==> src/rtl/addr_stack_arbiter.sv <==
// addr_stack_arbiter
// Shares a shallow address stack between NUM_REQ spike-address sources and a
// single consumer. One command per cycle (pop, push-single, push-dual). Pop wins
// over pushes. Pushes are served round-robin. A mirrored occupancy count keeps
// the stack from overflowing or underflowing.
// Optional macro ADDR_ARB_BYPASS_EN: a blocked dual head may be bypassed by a
// fitting single request, at most twice in a row.
module addr_stack_arbiter #(
   parameter int NUM_REQ    = 4,
   parameter int DATA_WIDTH = 16,
   parameter int STACK_SIZE = 3
) (
   input  logic                          clk,
   input  logic                          rst_n,
   input  logic [NUM_REQ-1:0]            req,
   input  logic [NUM_REQ-1:0]            req_dual,
   input  logic [NUM_REQ*DATA_WIDTH-1:0] req_data,
   input  logic                          pop_req,
   input  logic                          stk_wait,
   output logic [NUM_REQ-1:0]            gnt,
   output logic                          stk_en,
   output logic [1:0]                    stk_ctl,
   output logic [DATA_WIDTH-1:0]         stk_data,
   output logic                          pop_ack,
   output logic [1:0]                    occupancy,
   output logic                          busy
);

   localparam int PTR_W = (NUM_REQ > 1) ? $clog2(NUM_REQ) : 1;

   localparam logic [1:0] CTL_POP   = 2'b00;
   localparam logic [1:0] CTL_PUSH1 = 2'b01;
   localparam logic [1:0] CTL_PUSH2 = 2'b11;

   // Next source index in round-robin order, wrapping at NUM_REQ.
   function automatic logic [PTR_W-1:0] next_idx(input logic [PTR_W-1:0] idx);
      return (idx == PTR_W'(NUM_REQ - 1)) ? '0 : idx + 1'b1;
   endfunction

   // First set bit of mask scanning from start; MSB of the result is "found".
   function automatic logic [PTR_W:0] find_first(input logic [NUM_REQ-1:0] mask,
                                                 input logic [PTR_W-1:0]   start);
      logic [PTR_W:0]   res;
      logic [PTR_W-1:0] idx;
      res = '0;
      idx = start;
      for (int k = 0; k < NUM_REQ; k++) begin
         if (mask[idx] && !res[PTR_W]) res = {1'b1, idx};
         idx = next_idx(idx);
      end
      return res;
   endfunction

   logic                  armed;      // low on the first edge after reset release
   logic [PTR_W-1:0]      rr_ptr;
   logic [NUM_REQ-1:0]    eligible;
   logic                  head_found;
   logic [PTR_W-1:0]      head_idx;
   logic                  single_fit;
   logic                  dual_fit;
   logic                  head_fits;
   logic                  grant_fire;
   logic [PTR_W-1:0]      grant_idx;
   logic                  grant_dual;
   logic                  do_push;
   logic [NUM_REQ-1:0]    nxt_gnt;
   logic                  nxt_en;
   logic [1:0]            nxt_ctl;
   logic [DATA_WIDTH-1:0] nxt_data;
   logic                  nxt_ack;
   logic [1:0]            nxt_occ;
   logic [PTR_W-1:0]      nxt_ptr;

`ifdef ADDR_ARB_BYPASS_EN
   logic [1:0]            byp_cnt;
   logic                  byp_found;
   logic [PTR_W-1:0]      byp_idx;
   logic                  byp_take;
`endif

   // A source whose grant is currently showing is not eligible again yet.
   assign eligible = req & ~gnt;
   assign {head_found, head_idx} = find_first(eligible, rr_ptr);

   assign single_fit = occupancy < 2'(STACK_SIZE);
   assign dual_fit   = ({1'b0, occupancy} + 3'd2) <= 3'(STACK_SIZE);
   assign head_fits  = req_dual[head_idx] ? dual_fit : single_fit;

`ifdef ADDR_ARB_BYPASS_EN
   // Only single requests behind the head are bypass candidates.
   assign {byp_found, byp_idx} = find_first(eligible & ~req_dual, next_idx(head_idx));
`endif

   // Pick the push grantee: the round-robin head, or a bypassing single.
   always_comb begin
      // NOTE: every output of a combinational block gets a default first so no latch is inferred.
      grant_fire = 1'b0;
      grant_idx  = head_idx;
`ifdef ADDR_ARB_BYPASS_EN
      byp_take   = 1'b0;
`endif
      if (head_found) begin
         if (head_fits) begin
            grant_fire = 1'b1;
         end
`ifdef ADDR_ARB_BYPASS_EN
         else if (req_dual[head_idx] && byp_cnt < 2'd2 && single_fit && byp_found) begin
            grant_fire = 1'b1;
            grant_idx  = byp_idx;
            byp_take   = 1'b1;
         end
`endif
      end
   end

   assign grant_dual = req_dual[grant_idx];

   // Per-cycle command decision: stall, then pop, then push.
   always_comb begin
      nxt_gnt  = '0;
      nxt_en   = 1'b0;
      nxt_ctl  = CTL_POP;
      nxt_data = '0;
      nxt_ack  = 1'b0;
      nxt_occ  = occupancy;
      nxt_ptr  = rr_ptr;
      do_push  = 1'b0;
      if (armed && !stk_wait) begin
         if (pop_req && occupancy != 2'd0) begin
            nxt_en  = 1'b1;
            nxt_ack = 1'b1;
            nxt_occ = occupancy - 2'd1;
         end else if (grant_fire) begin
            do_push            = 1'b1;
            nxt_gnt[grant_idx] = 1'b1;
            nxt_en             = 1'b1;
            nxt_ctl            = grant_dual ? CTL_PUSH2 : CTL_PUSH1;
            nxt_data           = req_data[int'(grant_idx)*DATA_WIDTH +: DATA_WIDTH];
            nxt_occ            = occupancy + (grant_dual ? 2'd2 : 2'd1);
            nxt_ptr            = next_idx(grant_idx);
         end
      end
   end

   // Register all outputs and arbitration state.
   always_ff @(posedge clk or negedge rst_n) begin
      if (!rst_n) begin
         armed     <= 1'b0;
         rr_ptr    <= '0;
         gnt       <= '0;
         stk_en    <= 1'b0;
         stk_ctl   <= CTL_POP;
         stk_data  <= '0;
         pop_ack   <= 1'b0;
         occupancy <= 2'd0;
         busy      <= 1'b0;
      end else begin
         // NOTE: sequential state uses non-blocking assignments so every register samples pre-edge values.
         armed     <= 1'b1;
         rr_ptr    <= nxt_ptr;
         gnt       <= nxt_gnt;
         stk_en    <= nxt_en;
         stk_ctl   <= nxt_ctl;
         stk_data  <= nxt_data;
         pop_ack   <= nxt_ack;
         occupancy <= nxt_occ;
         busy      <= (nxt_occ != 2'd0) || (|req);
      end
   end

`ifdef ADDR_ARB_BYPASS_EN
   // Count consecutive bypasses; any head grant clears the count.
   always_ff @(posedge clk or negedge rst_n) begin
      if (!rst_n)       byp_cnt <= 2'd0;
      else if (do_push) byp_cnt <= byp_take ? byp_cnt + 2'd1 : 2'd0;
   end
`endif

endmodule

==> config.mk <==
export PLATFORM = asap7
export DESIGN_NAME = addr_stack_arbiter
export DESIGN_NICKNAME = d
export VERILOG_FILES = /design/src/rtl/addr_stack_arbiter.sv
export SDC_FILE = /design/constraint.sdc
export NUM_CORES = 1
export LEC_CHECK = 0
export ABC_CLOCK_PERIOD_IN_PS = 209
export BUFFER_PORTS_ARGS = -buffer_cell BUFx2_ASAP7_75t_R
export CELL_PAD_IN_SITES_DETAIL_PLACEMENT = 0
export CELL_PAD_IN_SITES_GLOBAL_PLACEMENT = 2
export CORE_UTILIZATION = 26
export CORNER = BC
export DETAILED_ROUTE_END_ITERATION = 6
export PLACE_DENSITY = 0.87
export RECOVER_POWER = 50
export SETUP_SLACK_MARGIN = 15.0
export SYNTH_ARGS = -nofsm -noshare
export SYNTH_HDL_FRONTEND = slang
export SYNTH_SLANG_ARGS = --single-unit
==> constraint.sdc <==
# times in ps, capacitances in fF
create_clock -name clk -period 209 [get_ports clk]
set_input_delay 41.8 -clock clk [delete_from_list [all_inputs] [get_ports clk]]
set_output_delay 41.8 -clock clk [all_outputs]
set_load 0.5 [all_outputs]
==> asap7_excerpts/config.mk <==
# From asap7/config.mk (excerpt)
# A value set with ?= is a default, which the design's own settings replace.
export DONT_USE_CELLS          = *x1p*_ASAP7* *xp*_ASAP7*
export DONT_USE_CELLS          += SDF* ICG*
export IO_PLACER_H             ?= M4
export IO_PLACER_V             ?= M5
export MIN_ROUTING_LAYER       ?= M2
export MIN_CLK_ROUTING_LAYER   ?= M4
export MAX_ROUTING_LAYER       ?= M7
==> asap7_excerpts/tech.lef <==
# From asap7/lef/asap7_tech_1x_201209.lef (excerpt)
LAYER M2
  TYPE ROUTING ;
  DIRECTION HORIZONTAL ;
  WIDTH 0.018 ;
  PITCH 0.045 0.036 ;
END M2
LAYER M3
  TYPE ROUTING ;
  DIRECTION VERTICAL ;
  PITCH 0.036 ;
  WIDTH 0.018 ;
END M3
LAYER M4
  TYPE ROUTING ;
  DIRECTION HORIZONTAL ;
  PITCH 0.048 ;
  WIDTH 0.024 ;
END M4
LAYER M5
  TYPE ROUTING ;
  DIRECTION VERTICAL ;
  PITCH 0.048 ;
  WIDTH 0.024 ;
END M5
LAYER M6
  TYPE ROUTING ;
  DIRECTION HORIZONTAL ;
  PITCH 0.064 ;
  WIDTH 0.032 ;
END M6
LAYER M7
  TYPE ROUTING ;
  DIRECTION VERTICAL ;
  PITCH 0.064 ;
  WIDTH 0.032 ;
  TYPE ROUTING ;
  DIRECTION VERTICAL ;
END M7
# From asap7/lef/asap7sc7p5t_28_R_1x_220121a.lef (excerpt)
SITE asap7sc7p5t
  CLASS CORE ;
  SIZE 0.054 BY 0.270 ;
END asap7sc7p5t
==> asap7_excerpts/setRC.tcl <==
# From asap7/setRC.tcl (excerpt)
# Resistance in kohm and capacitance in fF, per um of wire. Final timing uses extracted values instead.
set_layer_rc -layer M2 -resistance 4.62311E-02 -capacitance 1.84542E-01
set_layer_rc -layer M3 -resistance 3.63251E-02 -capacitance 1.53955E-01
set_layer_rc -layer M4 -resistance 2.03083E-02 -capacitance 1.89434E-01
set_layer_rc -layer M5 -resistance 1.93005E-02 -capacitance 1.71593E-01
set_layer_rc -layer M6 -resistance 1.18619E-02 -capacitance 1.76146E-01
set_layer_rc -layer M7 -resistance 1.25311E-02 -capacitance 1.47030E-01
set_wire_rc -signal -resistance 3.23151E-02 -capacitance 1.73323E-01
set_wire_rc -clock -resistance 5.13971E-02 -capacitance 1.44549E-01
==> asap7_excerpts/cells.lib <==
/* An excerpt, not the whole library; the values are those that the flow read. It holds, for a
   selection of cell families, the type with the most total area after synthesis of the first run.
   Some cells of the worst setup path after synthesis of the first run are included. Some of that
   path's arcs have their delay table, in full. Where several tables fit an arc's edges, the slowest
   sets its delay; tables that set no delay on this path are left out. Further tables are examples,
   with their first few index points only. All files have the units and conditions of the first.
   Everything else is left out. */
/* asap7/lib/NLDM/asap7sc7p5t_AO_RVT_FF_nldm_211120.lib.gz */
library (asap7sc7p5t_AO_RVT_FF_nldm_211120) {
  delay_model : table_lookup;
  capacitive_load_unit (1,ff);
  leakage_power_unit : "1pW";
  time_unit : "1ps";
  voltage_unit : "1V";
  input_threshold_pct_fall : 50;
  input_threshold_pct_rise : 50;
  nom_temperature : 0;
  nom_voltage : 0.77;
  output_threshold_pct_fall : 50;
  output_threshold_pct_rise : 50;
  slew_lower_threshold_pct_fall : 10;
  slew_lower_threshold_pct_rise : 10;
  slew_upper_threshold_pct_fall : 90;
  slew_upper_threshold_pct_rise : 90;
  operating_conditions (PVT_0P77V_0C) {
    process : 1;
    temperature : 0;
    voltage : 0.77;
  }
  lu_table_template (delay_template_7x7_x1) {
    variable_1 : input_net_transition;
    variable_2 : total_output_net_capacitance;
  }
  cell (AO222x2_ASAP7_75t_R) {
    area : 0.17496;
    leakage_power () {
      value : 140.366;
    }
    pin (Y) {
      direction : output;
      function : "(A1 * A2) + (B1 * B2) + (C1 * C2)";
      max_capacitance : 92.16;
    }
    pin (A1) {
      direction : input;
      capacitance : 0.612009;
    }
    pin (A2) {
      direction : input;
      capacitance : 0.577875;
    }
    pin (B1) {
      direction : input;
      capacitance : 0.608173;
    }
    pin (B2) {
      direction : input;
      capacitance : 0.561761;
    }
    pin (C1) {
      direction : input;
      capacitance : 0.652363;
    }
    pin (C2) {
      direction : input;
      capacitance : 0.609353;
    }
  }
  cell (AO31x2_ASAP7_75t_R) {
    area : 0.23328;
    pin (Y) {
      direction : output;
      function : "(A1 * A2 * A3) + (B)";
      max_capacitance : 92.16;
      timing () {
        related_pin : "B";
        timing_sense : positive_unate;
        timing_type : combinational;
        when : "(A1 * A2 * !A3)";
        cell_fall (delay_template_7x7_x1) {
          index_1 ("5, 10, 20, 40, 80, 160, 320");
          index_2 ("1.44, 2.88, 5.76, 11.52, 23.04, 46.08, 92.16");
          values ( \
            "14.5239, 16.7646, 20.5814, 27.5484, 41.0318, 67.8102, 121.284", \
            "16.0038, 18.3179, 22.2079, 29.0265, 42.5144, 69.3048, 122.772", \
            "18.9948, 21.2058, 25.0431, 32.0202, 45.5088, 72.293, 125.77", \
            "23.1877, 25.4902, 29.376, 36.486, 50.0239, 76.8139, 130.291", \
            "28.5041, 30.928, 34.9138, 41.9783, 55.5728, 82.4799, 135.96", \
            "35.1331, 37.7998, 41.9181, 49.0482, 62.5524, 89.4503, 143.13", \
            "42.8526, 45.8285, 50.4426, 57.7602, 71.2877, 98.0587, 151.612" \
          );
        }
      }
    }
    pin (A1) {
      direction : input;
      capacitance : 1.23661;
    }
    pin (A2) {
      direction : input;
      capacitance : 1.15767;
    }
    pin (A3) {
      direction : input;
      capacitance : 1.1476;
    }
    pin (B) {
      direction : input;
      capacitance : 0.995971;
    }
  }
}
/* asap7/lib/NLDM/asap7sc7p5t_INVBUF_RVT_FF_nldm_220122.lib.gz */
library (asap7sc7p5t_INVBUF_RVT_FF_nldm_211120) {
  cell (INVx1_ASAP7_75t_R) {
    area : 0.04374;
    leakage_power () {
      value : 32.6162;
    }
    pin (Y) {
      direction : output;
      function : "!A";
      max_capacitance : 46.08;
    }
    pin (A) {
      direction : input;
      capacitance : 0.683716;
    }
  }
}
/* asap7/lib/NLDM/asap7sc7p5t_OA_RVT_FF_nldm_211120.lib.gz */
library (asap7sc7p5t_OA_RVT_FF_nldm_211120) {
  lu_table_template (delay_template_7x7_x1) {
    variable_1 : input_net_transition;
    variable_2 : total_output_net_capacitance;
  }
  cell (OA21x2_ASAP7_75t_R) {
    area : 0.10206;
    leakage_power () {
      value : 118.393;
    }
    pin (Y) {
      direction : output;
      function : "(A1 * B) + (A2 * B)";
      max_capacitance : 92.16;
      timing () {
        related_pin : "A1";
        timing_sense : positive_unate;
        timing_type : combinational;
        cell_fall (delay_template_7x7_x1) {
          index_1 ("5, 10, 20, 40, 80, 160, 320");
          index_2 ("1.44, 2.88, 5.76, 11.52, 23.04, 46.08, 92.16");
          values ( \
            "16.9888, 19.4744, 23.5925, 30.8285, 44.4644, 71.2803, 124.764", \
            "18.0556, 20.5361, 24.6566, 31.9028, 45.534, 72.3642, 125.871", \
            "20.2547, 22.7275, 26.8179, 34.0033, 47.6281, 74.5127, 127.923", \
            "23.7309, 26.284, 30.5035, 37.8566, 51.5199, 78.3427, 131.831", \
            "29.0106, 31.7012, 36.047, 43.5237, 57.2979, 84.1206, 137.581", \
            "36.7434, 39.6477, 44.2654, 51.9074, 65.7758, 92.7177, 146.326", \
            "48.0763, 51.3305, 56.2412, 64.256, 78.4745, 105.434, 158.912" \
          );
        }
      }
    }
    pin (A1) {
      direction : input;
      capacitance : 0.618357;
    }
    pin (A2) {
      direction : input;
      capacitance : 0.64849;
    }
    pin (B) {
      direction : input;
      capacitance : 0.636321;
    }
  }
}
/* asap7/lib/NLDM/asap7sc7p5t_SIMPLE_RVT_FF_nldm_211120.lib.gz */
library (asap7sc7p5t_SIMPLE_RVT_FF_nldm_250407) {
  cell (AND2x2_ASAP7_75t_R) {
    area : 0.08748;
    cell_leakage_power : 91.3895;
    leakage_power () {
      value : 91.3895;
    }
    pin (Y) {
      direction : output;
      function : "(A * B)";
      max_capacitance : 92.16;
    }
    pin (A) {
      direction : input;
      capacitance : 0.565527;
    }
    pin (B) {
      direction : input;
      capacitance : 0.577011;
    }
  }
}
/* asap7/lib/NLDM/asap7sc7p5t_SEQ_RVT_FF_nldm_220123.lib */
library (asap7sc7p5t_SEQ_RVT_FF_nldm_220123) {
  lu_table_template (delay_template_7x7) {
    variable_1 : input_net_transition;
    variable_2 : total_output_net_capacitance;
  }
  power_lut_template (passive_power_template_7x1) {
    variable_1 : input_transition_time;
  }
  cell (DFFASRHQNx1_ASAP7_75t_R) {
    area : 0.37908;
    leakage_power () {
      value : 190.671;
    }
    pin (QN) {
      direction : output;
      function : "IQN";
      max_capacitance : 46.08;
      timing () {
        related_pin : "CLK";
        timing_sense : non_unate;
        timing_type : rising_edge;
        cell_fall (delay_template_7x7) {
          index_1 ("5, 10, 20, 40, 80, 160, 320");
          index_2 ("0.72, 1.44, 2.88, 5.76, 11.52, 23.04, 46.08");
          values ( \
            "36.5224, 40.4407, 46.7566, 56.3899, 71.9257, 99.6584, 153.253", \
            "38.0546, 41.9779, 48.2945, 57.9249, 73.4601, 101.169, 154.744", \
            "40.8568, 44.7739, 51.0991, 60.73, 76.2625, 103.966, 157.508", \
            "45.0069, 48.9207, 55.2367, 64.8754, 80.4174, 108.155, 161.747", \
            "50.5199, 54.4289, 60.7485, 70.3828, 85.9414, 113.695, 167.257", \
            "57.7569, 61.6462, 67.9493, 77.5765, 93.1119, 120.851, 174.49", \
            "66.8251, 70.6945, 76.9778, 86.5942, 102.135, 129.85, 183.41" \
          );
        }
      }
    }
    pin (CLK) {
      direction : input;
      capacitance : 0.503152;
      internal_power () {
        when : "(!D * !RESETN * !SETN * !QN)";
        rise_power (passive_power_template_7x1) {
          index_1 ("5, 10");
          values ( \
            "0.3345, 0.32966" \
          );
        }
      }
    }
    pin (D) {
      direction : input;
      capacitance : 0.623429;
    }
    pin (RESETN) {
      direction : input;
      capacitance : 0.802909;
    }
    pin (SETN) {
      direction : input;
      capacitance : 1.16446;
    }
    ff (IQN,IQNN) {
      clear : "!SETN";
      clocked_on : "CLK";
      next_state : "!D";
      preset : "!RESETN";
    }
  }
}
# Cells and area after synthesis of the first run, for the excerpt's cell types
[synth_cell_usage]
columns = ["cell", "n", "area_um2"]
rows = [
  ["DFFASRHQNx1", 30, 11.372],
  ["AND2x2", 31, 2.712],
  ["AO222x2", 9, 1.575],
  ["OA21x2", 15, 1.531],
  ["INVx1", 33, 1.443],
  ["AO31x2", 1, 0.233],
  ["types not in the excerpt (22)", 97, 9.958],
  ["total", 216, 28.825],
]

# Cell delays on the worst setup path before layout of the first run
# Ideal clock, no wire load.
[synth_launch]
path_kind = "register -> register"
launch_clk_at_ps = 0.0
[synth_arcs]
columns = ["cell", "arc", "edges", "in_slew_ps", "fanout", "load_cap_fF", "arc_delay_ps", "out_arrival_ps"]
rows = [
  ["DFFASRHQNx1", "CLK->QN", "rise->fall", 0.0, 1, 1.33, 38.3, 38.3],
  ["BUFx6f", "A->Y", "fall->fall", 18.3, 7, 5.39, 17.4, 55.7],
  ["AO32x1", "A1->Y", "fall->fall", 8.3, 2, 1.71, 22.9, 78.6],
  ["AO22x2", "B1->Y", "fall->fall", 13.5, 1, 1.00, 20.6, 99.2],
  ["AO31x2", "B->Y", "fall->fall", 7.5, 10, 6.22, 21.9, 121.1],
  ["OA211x2", "B->Y", "fall->fall", 18.4, 1, 0.63, 28.2, 149.3],
  ["OR4x1", "D->Y", "fall->fall", 9.2, 4, 2.83, 33.6, 182.9],
  ["OA21x2", "A1->Y", "fall->fall", 20.5, 1, 1.22, 20.0, 202.8],
  ["OAI21x1", "A1->Y", "fall->rise", 7.7, 2, 1.28, 9.9, 212.8],
  ["OR3x2", "A->Y", "rise->rise", 15.5, 1, 0.62, 13.2, 225.9],
]
[synth_capture]
arrival_ps = 225.9
required_time_ps = 194.5
path_slack_ps = -31.5

==> results of run 1 <==
-- registers in the layout, indices dropped and copies added, names as in the netlist --
register   flops
occupancy      2
stk_en         1
stk_ctl        2
rr_ptr         2
busy           1
gnt            4
stk_data      16
armed          1
pop_ack        1
-- synthesized netlist by cell type (all sizes together) --
cell type	count	area, um^2
OA211	2	0.233
AND4	2	0.204
AND3	16	1.40
OR3	5	0.452
AO31	1	0.233
OA31	2	0.437
AO221	1	0.146
AO32	2	0.233
OR4	3	0.306
AOI22	3	0.437
TIEHI	1	0.0437
AO222	9	1.57
NOR2	2	0.175
AO21	16	1.40
OA21	15	1.53
NAND2	10	0.875
INV	33	1.44
OAI21	2	0.233
DFFASRHQN	30	11.4
BUF	13	1.04
AOI211	3	0.525
AOI21	3	0.350
AND2	31	2.71
AO22	11	1.47
-- kinds of logic after synthesis --
logic type             count (synthesis)  share of synthesized area [%]
AOI/OAI and AO/OA                     70                           30.6
and+or+nand+nor                       69                           21.2
buffers and inverters                 46                           8.60
DFF                                   30                           39.5
other                                  1                          0.152
-- how the worst max path moves through the flow --
stage                     slack (ps)                  start  cells after the start                    end
after floorplan                  -28  rr_ptr[0]$_DFFE_PN0P_                      9         busy$_DFF_PN0_
after global placement           -36                 req[3]                     10         busy$_DFF_PN0_
after detailed placement         -38                 req[3]                     10         busy$_DFF_PN0_
after CTS                        -35       gnt[1]$_DFF_PN0_                      8         busy$_DFF_PN0_
after global routing             -45       gnt[1]$_DFF_PN0_                      8  rr_ptr[0]$_DFFE_PN0P_
final                            -40       gnt[1]$_DFF_PN0_                      9         busy$_DFF_PN0_
-- placed cells by master, fill, tap and decap left out, drive strengths merged --
cell type  instances
OR4                3
DFFASRHQN         30
AND3              16
AO32               2
AO21              16
OA31               2
AO221              1
AND4               2
AND2              31
OA21              15
NAND2             10
INV               35
AOI22              3
TIEHI             31
OA211              2
AO22              11
AOI211             3
BUF              148
AO222              9
OAI21              2
OR3                5
AOI21              3
NOR2               2
AO31               1
-- layout make-up --
| class | instances | area (um^2) | share of cell area, % |
|---|---|---|---|
| Clock inverter | 2 | 0.146 | 0.331 |
| Clock buffer | 6 | 0.539 | 1.22 |
| Timing Repair Buffer | 142 | 11.6 | 26.2 |
| Sequential cell | 30 | 11.4 | 25.8 |
| Multi-Input combinational cell | 139 | 15.5 | 35.0 |
| Tie cell | 31 | 1.36 | 3.07 |
| Tap cell | 76 | 2.22 | 5.02 |
| Inverter | 33 | 1.44 | 3.27 |
-- power by group --
part	total, uW	internal (uW)	switching [uW]
Clock	141	58.7	81.8
Combinational	862	478	384
Sequential	229	204	25.0
-- metal layers --
metal | global-route usage [%] | wire length [um] | share of wire (%)
M4 | 2.97 | 92 | 12
M6 | 0 | 0 | 0
M5 | 2.77 | 55 | 6.9
M3 | 13.3 | 379 | 47
M7 | 0 | 0 | 0
M2 | 12.6 | 273 | 34
-- critical path, delay by kind of cell (launching register included) --
kind / cells / cell delay [ps]
simple gates: 4 / 85
flops: 1 / 54
buf+inv: 1 / 20
compound gates: 4 / 73
-- timing repair --
| action | 4_1_cts | 5_1_grt |
|---|---|---|
| hold buffers | 0 | 0 |
| gates cloned | 2 | 0 |
| endpoints found under the setup margin | 28 | 28 |
| pin swaps | 15 | 2 |
| gates resized for setup | 16 | 0 |
| setup buffers | 7 | 1 |
-- per-stage QoR --
stage / instances / utilization, %
floorplan: 246 / -
CTS: 458 / 41.0
global route: 459 / 41.0
global placement: 441 / 38.9
detailed placement: 441 / 38.9
finish: 459 / 41.0
==> metrics list, run 1 <==
* Die Span X: about 13 um
* Post-route cell area: between 40 and 50 um^2
- ~100 I/O pins were placed.
* Leakage: 0.0241 uW
* Latest clock arrival within the worst-skew pair: between 30 and 40 ps
- Library cells used by synthesis: 28
- Counting the buffers created by CTS gives 5.
* Max-slew violation count: 0
- Dividing the detail-routed wire length by the instance count gives roughly 1.7 um.
- For this run, design rule violations remaining after detail routing come to 0.
- First-pass detailed-route iteration total: 3
- Total Neg Setup Slack: -877 ps
- The number of hold violations in the final report is 0.
- The share of the Yosys chip area taken by registers is a little under 40%.
* Routability congestion estimate: 0.561
* Worst-Margin Slew: 102 ps
- Arrival time at the worst endpoint: between 200 and 300 ps
- Mean Syn Cell Area: 0.133 um^2
- Post-detailed-route count of antenna-violating nets: 0
* PortBufs: 102
* Clock Pin Slew Worst Setup and Hold Paths: 23 ps
- The worst setup path is of the flip-flop to flip-flop kind.
* Avg Vias per Cell: a little under 6
* Core box area: 107 um^2
* Worst-path fanout max: 5
- The wire-length estimate of the detail-placed layout is between 600 and 700 um.
* Total power consumption of the routed design: about 1200 uW
* Max Clk Rate: 4.02 GHz
- TritonCTS built the clock tree.
- Via count of the first global-routing pass: around 2.8k
* Nets: roughly 460
- End of the worst register-to-register path: busy$_DFF_PN0_
- Counting every sink on the clock net gives 30.
* Critical-path cell list: NAND2x1 -> AO21x1 -> AOI22x1 -> BUFx6f -> AND4x1 -> OR4x1 -> OA21x2 -> OAI21x1 -> OR3x2
* Flip-flop and latch count after synthesis: 30
* Area growth from synthesis to final layout: 53.0%
- The cell count after synthesis came out at approximately 220.
- Setup repair after global routing could not meet its margin everywhere.
* DRT Wirelength: approximately 800 um
* Minimum setup slack after placement: -37.9 ps
* Filler Cells Inserted: between 500 and 600
* Root buffer selected by CTS: BUFx2
- The synthesized netlist occupies a cell area of slightly below 30 um^2.
- Grt ovf: 0
* Standard-cell row count: 38
- Type of element capturing the critical path: flip-flop
- Cell depth of the worst flop-to-flop path: 9
* PwrDens: 27900 nW/um^2
* Max transition margin: 68.1%
- In the global route stage, overall resource usage came out at under 10%.
- Max-cap check violation count: 0
* Worst hold slack across all endpoints: between 15 and 20 ps
- Among all stages on the critical path, the largest delay is contributed by DFFASRHQNx1.
- Startpoint Class: flip-flop
- Violated checks: negative setup slack
* Max incr delay on CP: roughly 54 ps
- For the worst setup path, the data required time is ~230 ps.
- Class of the most critical hold timing path: primary input to asynchronous set/reset pin
* Wire length of the first global-routing pass: ~1.3 mm
- Maximum number of pins on one net before global-route repair: 31
- The detailed router finished its first iteration with 64 violations.
* Placed cell area: ~42 um^2
* Fraction of layout instances using a drive strength above 1: between 50 and 60%
- Highest ir drop seen on vdd: approximately 0.0058 V
* Period utilisation layout: 119%
- Largest clock skew in the final design: about 3.0 ps
- The startpoint identified for the worst register-to-register timing path is gnt[1]$_DFF_PN0_.
- Yosys warnings: 1
- H-tree depth: 2
- Measured along the y axis, the die boundary spans between 10 and 15 um.
- For the finished layout, the period the worst path requires is 249 ps.
* Clock buffer depth: 2
- 0 antenna diodes ended up in the layout.
- Initial standard-cell utilization of the core: 26.8%
- The run finished, with violations left.
- Total via count in the routed design: approximately 2.6k
* Die outline area: around 160 um^2
- Final setup violation count: 28
* Setup ws final: -39.7 ps
- Reg-to-reg slack, setup: -40 ps
No activity file was read; power rests on OpenSTA's default activity.
==> run 2: changes to the inputs <==
--- a/config.mk
+++ b/config.mk
@@ -5,11 +5,12 @@
 export SDC_FILE = /design/constraint.sdc
 export NUM_CORES = 1
 export LEC_CHECK = 0
+export ABC_AREA = 1
 export ABC_CLOCK_PERIOD_IN_PS = 209
 export BUFFER_PORTS_ARGS = -buffer_cell BUFx2_ASAP7_75t_R
 export CELL_PAD_IN_SITES_DETAIL_PLACEMENT = 0
 export CELL_PAD_IN_SITES_GLOBAL_PLACEMENT = 2
-export CORE_UTILIZATION = 26
+export CORE_UTILIZATION = 27
 export CORNER = BC
 export DETAILED_ROUTE_END_ITERATION = 6
 export PLACE_DENSITY = 0.87
==> run 2 against run 1 <==
  * The run still ends with negative setup slack unresolved
  * Power up 60%
  * Setup slack worse by 26 ps
  * Worst hold slack worse by 1.9 ps
==> metrics list, run 2 <==
* Result of the run: complete, but fails checks (unchanged)
- Violated checks: negative setup slack (unchanged).
* Number of clock sinks: 30 (unchanged)
- Initial standard-cell utilization of the core: 28.0% (was 26.8%)
- Setup ws final: -65.4 ps (was -39.7 ps)
- Area share of xor/xnor cells in the synthesized design: 1.01% (was 0%)
- The wire length on M2 was 278 um (was 273 um).
- M3 Routed Length: 355 um (was 379 um)
* DRT Wirelength: 753 um (was 800 um)
- Routability congestion estimate: 0.544 (was 0.561)
* Setup repair after global routing missed its margin: yes (unchanged)
- The cell type contributing the most total cell area after synthesis is DFFASRHQNx1 (unchanged).
- The power density of the placed cells came to 41800 nW/um^2 (was 27900 nW/um^2).
* Primary FF master, synth: DFFASRHQNx1 (unchanged)
* Most common library cells after synthesis: INVx1 (42), AO22x1 (32), DFFASRHQNx1 (30), OAI21x1 (26), AOI21x1 (24) (was INVx1 (33), AND2x2 (31), DFFASRHQNx1 (30), AND3x1 (16), AO21x1 (16))
- The synthesized-area fraction occupied by ao, oa, aoi and oai cells came to 38.7% (was 30.6%).
- The number of vias in the routed layout was 2683 (was 2646).
- Number of flip-flops under the largest register name: 16 (unchanged)
- Worst-path fanout max: 16 (was 5)
- Synth top area cells: DFFASRHQNx1 (36%), AO22x1 (13%), OAI21x1 (9.5%) (was DFFASRHQNx1 (39%), AND2x2 (9.4%), AO222x2 (5.5%))
- In this design, the critical path's most frequently occurring cell is OAI21x1.
- The number of different library cells in the post-synthesis netlist came to 25 (was 28).
* Max-cap check violation count: 0 (unchanged)
- The vertical extent of the die came to 12.9 um (was 12.5 um).
* Flip-flop and latch count after synthesis: 30 (unchanged)
* Die outline area: 165 um^2 (was 157 um^2)
- Root buffer selected by CTS: BUFx4 (was BUFx2)
- Total power consumption of the routed design: 1980 uW (was 1230 uW)
* End of the worst register-to-register path: stk_data[10]$_DFF_PN0_ (was busy$_DFF_PN0_)
- TritonCTS clock tree: done (unchanged)
- The final global-route overflow total was 0 (unchanged).
- Critical-path cell list: BUFx6f -> AOI21x1 -> OAI21x1 -> NAND2x2 -> OAI21x1 -> NAND2x1 -> AOI21x1 -> OAI21x1 -> NAND2x1 -> OAI21x1 -> NAND2x2 -> NOR2x2 -> BUFx6f -> OA21x2 (was NAND2x1 -> AO21x1 -> AOI22x1 -> BUFx6f -> AND4x1 -> OR4x1 -> OA21x2 -> OAI21x1 -> OR3x2).
- CP required: 236 ps (was 234 ps)
- The fraction of the core area covered by cells at the end of the flow was 41.6% (was 41.0%).
- Avg Vias per Cell: 5.44 (was 5.76)
* Adder-Cell Fraction of Synth Area: 0% (unchanged)
- The fraction of synthesis flops using an asynchronous set or reset pin came to 100% (unchanged).
- The synthesized area is 31.9 um^2 (was 28.8 um^2).
* Cell with the biggest individual delay on the critical path: DFFASRHQNx1 (unchanged)
- The pin count of the biggest net entering global routing was 31 (unchanged).
- The largest voltage drop on the vdd net was 0.0145 V (was 0.00582 V).
- Via count of the first global-routing pass: 2797 (was 2789)
* Number of instances in the synthesized netlist: 238 (was 216)
- The relative max-transition margin was 69.4% (was 68.1%).
- Worst-Margin Slew: 98.0 ps (was 102 ps)
* Dominant combinational cell family by area after synthesis: compound AO/OA/AOI/OAI gates (unchanged)
- Core box area: 114 um^2 (was 107 um^2)
- The total clock buffers created by CTS is 5 (unchanged).
* Inserted Diodes: 0 (unchanged)
- Clock Pin Slew Worst Setup and Hold Paths: 15 ps (was 23 ps)
* Reg with most FFs: stk_data (unchanged)
* Mean Syn Cell Area: 0.134 um^2 (was 0.133 um^2)
* Minimum setup slack after placement: -68.2 ps (was -37.9 ps)
* Wire length of the first global-routing pass: 1.24 mm (was 1.25 mm)
* Die Span X: 12.9 um (was 12.5 um)
- Critical path start-end classification: flip-flop to flip-flop (unchanged)
- The number of search-and-repair iterations in the first detailed-routing pass is 2 (was 3).
* Startpoint Class: flip-flop (unchanged)
- Detailed placer's ending HPWL: 647 um (was 642 um)
- The final count of pins violating max slew came to 0 (unchanged).
- FF-to-FF Start: rr_ptr[0]$_DFFE_PN0P_ (was gnt[1]$_DFF_PN0_)
- The number of antenna-violating nets in the routed design came to 0 (unchanged).
- Largest registers: stk_data x16, gnt x4 (unchanged)
* Clock buffer depth: 2 (unchanged)
* PortBufs: 102 (unchanged)
- The kind of path behind the tightest hold check is primary input to asynchronous set/reset pin (unchanged).
- Leakage: 0.0242 uW (was 0.0241 uW)
* Period utilisation layout: 131% (was 119%)
- The fraction of final layout cells sized beyond drive strength 1 is 46.7% (was 56.1%).
- The detailed-route DRC error count came to 0 (unchanged).
* Commonest non-fill, non-tap cell in the layout: BUFx2 (unchanged)
- Io pins: 103 (unchanged)
- The H-tree level count is 2 (unchanged).
- The setup-violating endpoint count in the final report came to 28 (unchanged).
* GRT Total Usage: 5.80% (was 6.45%)
* Sum of M4 wire segment lengths after detailed routing: 75 um (was 92 um)
- The filler cell count is 629 (was 592).
- The most frequent cell after synthesis was INVx1 (unchanged).
* Endpoints failing hold: 0 (unchanged)
- Area growth from synthesis to final layout: 48.5% (was 53.0%)
* Arrival time at the worst endpoint: 302 ps (was 274 ps)
- The portion of the post-synthesis area used by sequential elements is 35.7% (was 39.5%).
* Routed wire length per instance: 1.53 um (was 1.74 um)
* Drt first-iter violations: 40 (was 64)
- The delay of the slowest cell on the worst path came to 51 ps (was 54 ps).
- Worst Setup SP: rr_ptr[0]$_DFFE_PN0P_ (was gnt[1]$_DFF_PN0_)
* Post-synth top area share: 35.7% (was 39.5%)
* Latest clock arrival within the worst-skew pair: 41 ps (was 38 ps)
* Leading cell types in the layout, fill and taps excluded: BUFx2 (102), INVx1 (41), BUFx3 (38), AO22x1 (32), TIEHIx1 (31) (was BUFx2 (107), INVx1 (33), TIEHIx1 (31), DFFASRHQNx1 (30), BUFx3 (29))
- Final critical path time including I/O delays and setup: 274 ps (was 249 ps)
- Type of element capturing the critical path: flip-flop (unchanged)
* Standard-cell row count: 39 (was 38)
- Nets: 490 (was 458)
* Yosys warnings: 1 (unchanged)
- Reg-to-reg slack, setup: -65 ps (was -40 ps)
* Largest clock skew in the final design: 2.62 ps (was 3.02 ps)
- The total of hold buffers inserted after clock tree synthesis came to 0 (unchanged).
- The maximum frequency from static timing analysis was 3.64 GHz (was 4.02 GHz).
- The cell count of the worst reg-to-reg path was 14 (was 9).
- The simple logic cell fraction of the synthesized area came to 14.2% (was 21.2%).
[run 2: per-layer routing]
metal | GRT usage (%) | part of all wire, % | up-vias
M1 | - | - | 1119
M2 | 11.5 | 37 | 1386
M3 | 11.6 | 47 | 132
M4 | 2.95 | 10 | 46
M5 | 2.45 | 5.8 | 0
M6 | 0 | 0 | 0
M7 | 0 | 0 | -
[run 2: cell families (layout without fill, tap and decap cells)]
| logic type | count (synthesis) | in the layout |
|---|---|---|
| AOI/OAI and AO/OA | 104 | 104 |
| xor gates and xnor gates | 2 | 2 |
| buffers and inverters | 55 | 202 |
| DFF | 30 | 30 |
| other | 1 | 31 |
| and+or+nand+nor | 46 | 46 |
[run 2: worst max path at each step]
stage                              to  slack (ps)  cells after the start
2_1_floorplan   stk_data[0]$_DFF_PN0_         -74                     15
3_3_place_gp    rr_ptr[1]$_DFFE_PN0P_         -65                     15
5_1_grt         rr_ptr[1]$_DFFE_PN0P_         -75                     15
6_report       stk_data[10]$_DFF_PN0_         -65                     14
4_1_cts        stk_data[10]$_DFF_PN0_         -66                     14
3_5_place_dp    rr_ptr[1]$_DFFE_PN0P_         -68                     15
[run 2: power breakdown]
| group | switching, uW | internal [uW] | leakage, uW |
|---|---|---|---|
| clock network | 76.9 | 124 | 0.000886 |
| logic | 801 | 732 | 0.0202 |
| registers | 28.8 | 214 | 0.00315 |
| total | 906 | 1070 | 0.0242 |
[run 2: area by class of cell]
| type | count | area, um^2 | area share, % |
|---|---|---|---|
| clock buffer | 7 | 0.977 | 2.06 |
| clock inverter | 1 | 0.0729 | 0.154 |
| inverter | 46 | 2.10 | 4.44 |
| multi-input combinational | 152 | 17.3 | 36.5 |
| sequential | 30 | 11.4 | 24.0 |
| tap | 78 | 2.27 | 4.81 |
| tie | 31 | 1.36 | 2.87 |
| timing repair buffer | 148 | 11.9 | 25.1 |
[run 2: timing repair]
action                     4_1_cts  5_1_grt
gates cloned                     0        0
setup buffers                    1        1
gates resized for setup          3        1
pin swaps                        5        4
setup endpoints to repair       28       28
[run 2: through the flow]
step                      TNS (ps)  hold WS [ps]  instances  area [um^2]
final                        -1731          13.3        493         47.3
after global routing         -1983          14.9        493         47.3
after CTS                    -1747          15.9        492         47.2
after detailed placement     -1747          53.8        483         45.9
after global placement       -1686          53.5        483         45.9
after floorplan              -1828          24.9        268         33.2
[run 2: worst max-delay path: cells and delay by family (launching register included)]
| family | cells | cell delay, ps |
|---|---|---|
| AO/OA/AOI/OAI | 7 | 106 |
| buffers and inverters | 2 | 39 |
| flip-flops | 1 | 51 |
| AND/OR/NAND/NOR | 5 | 60 |
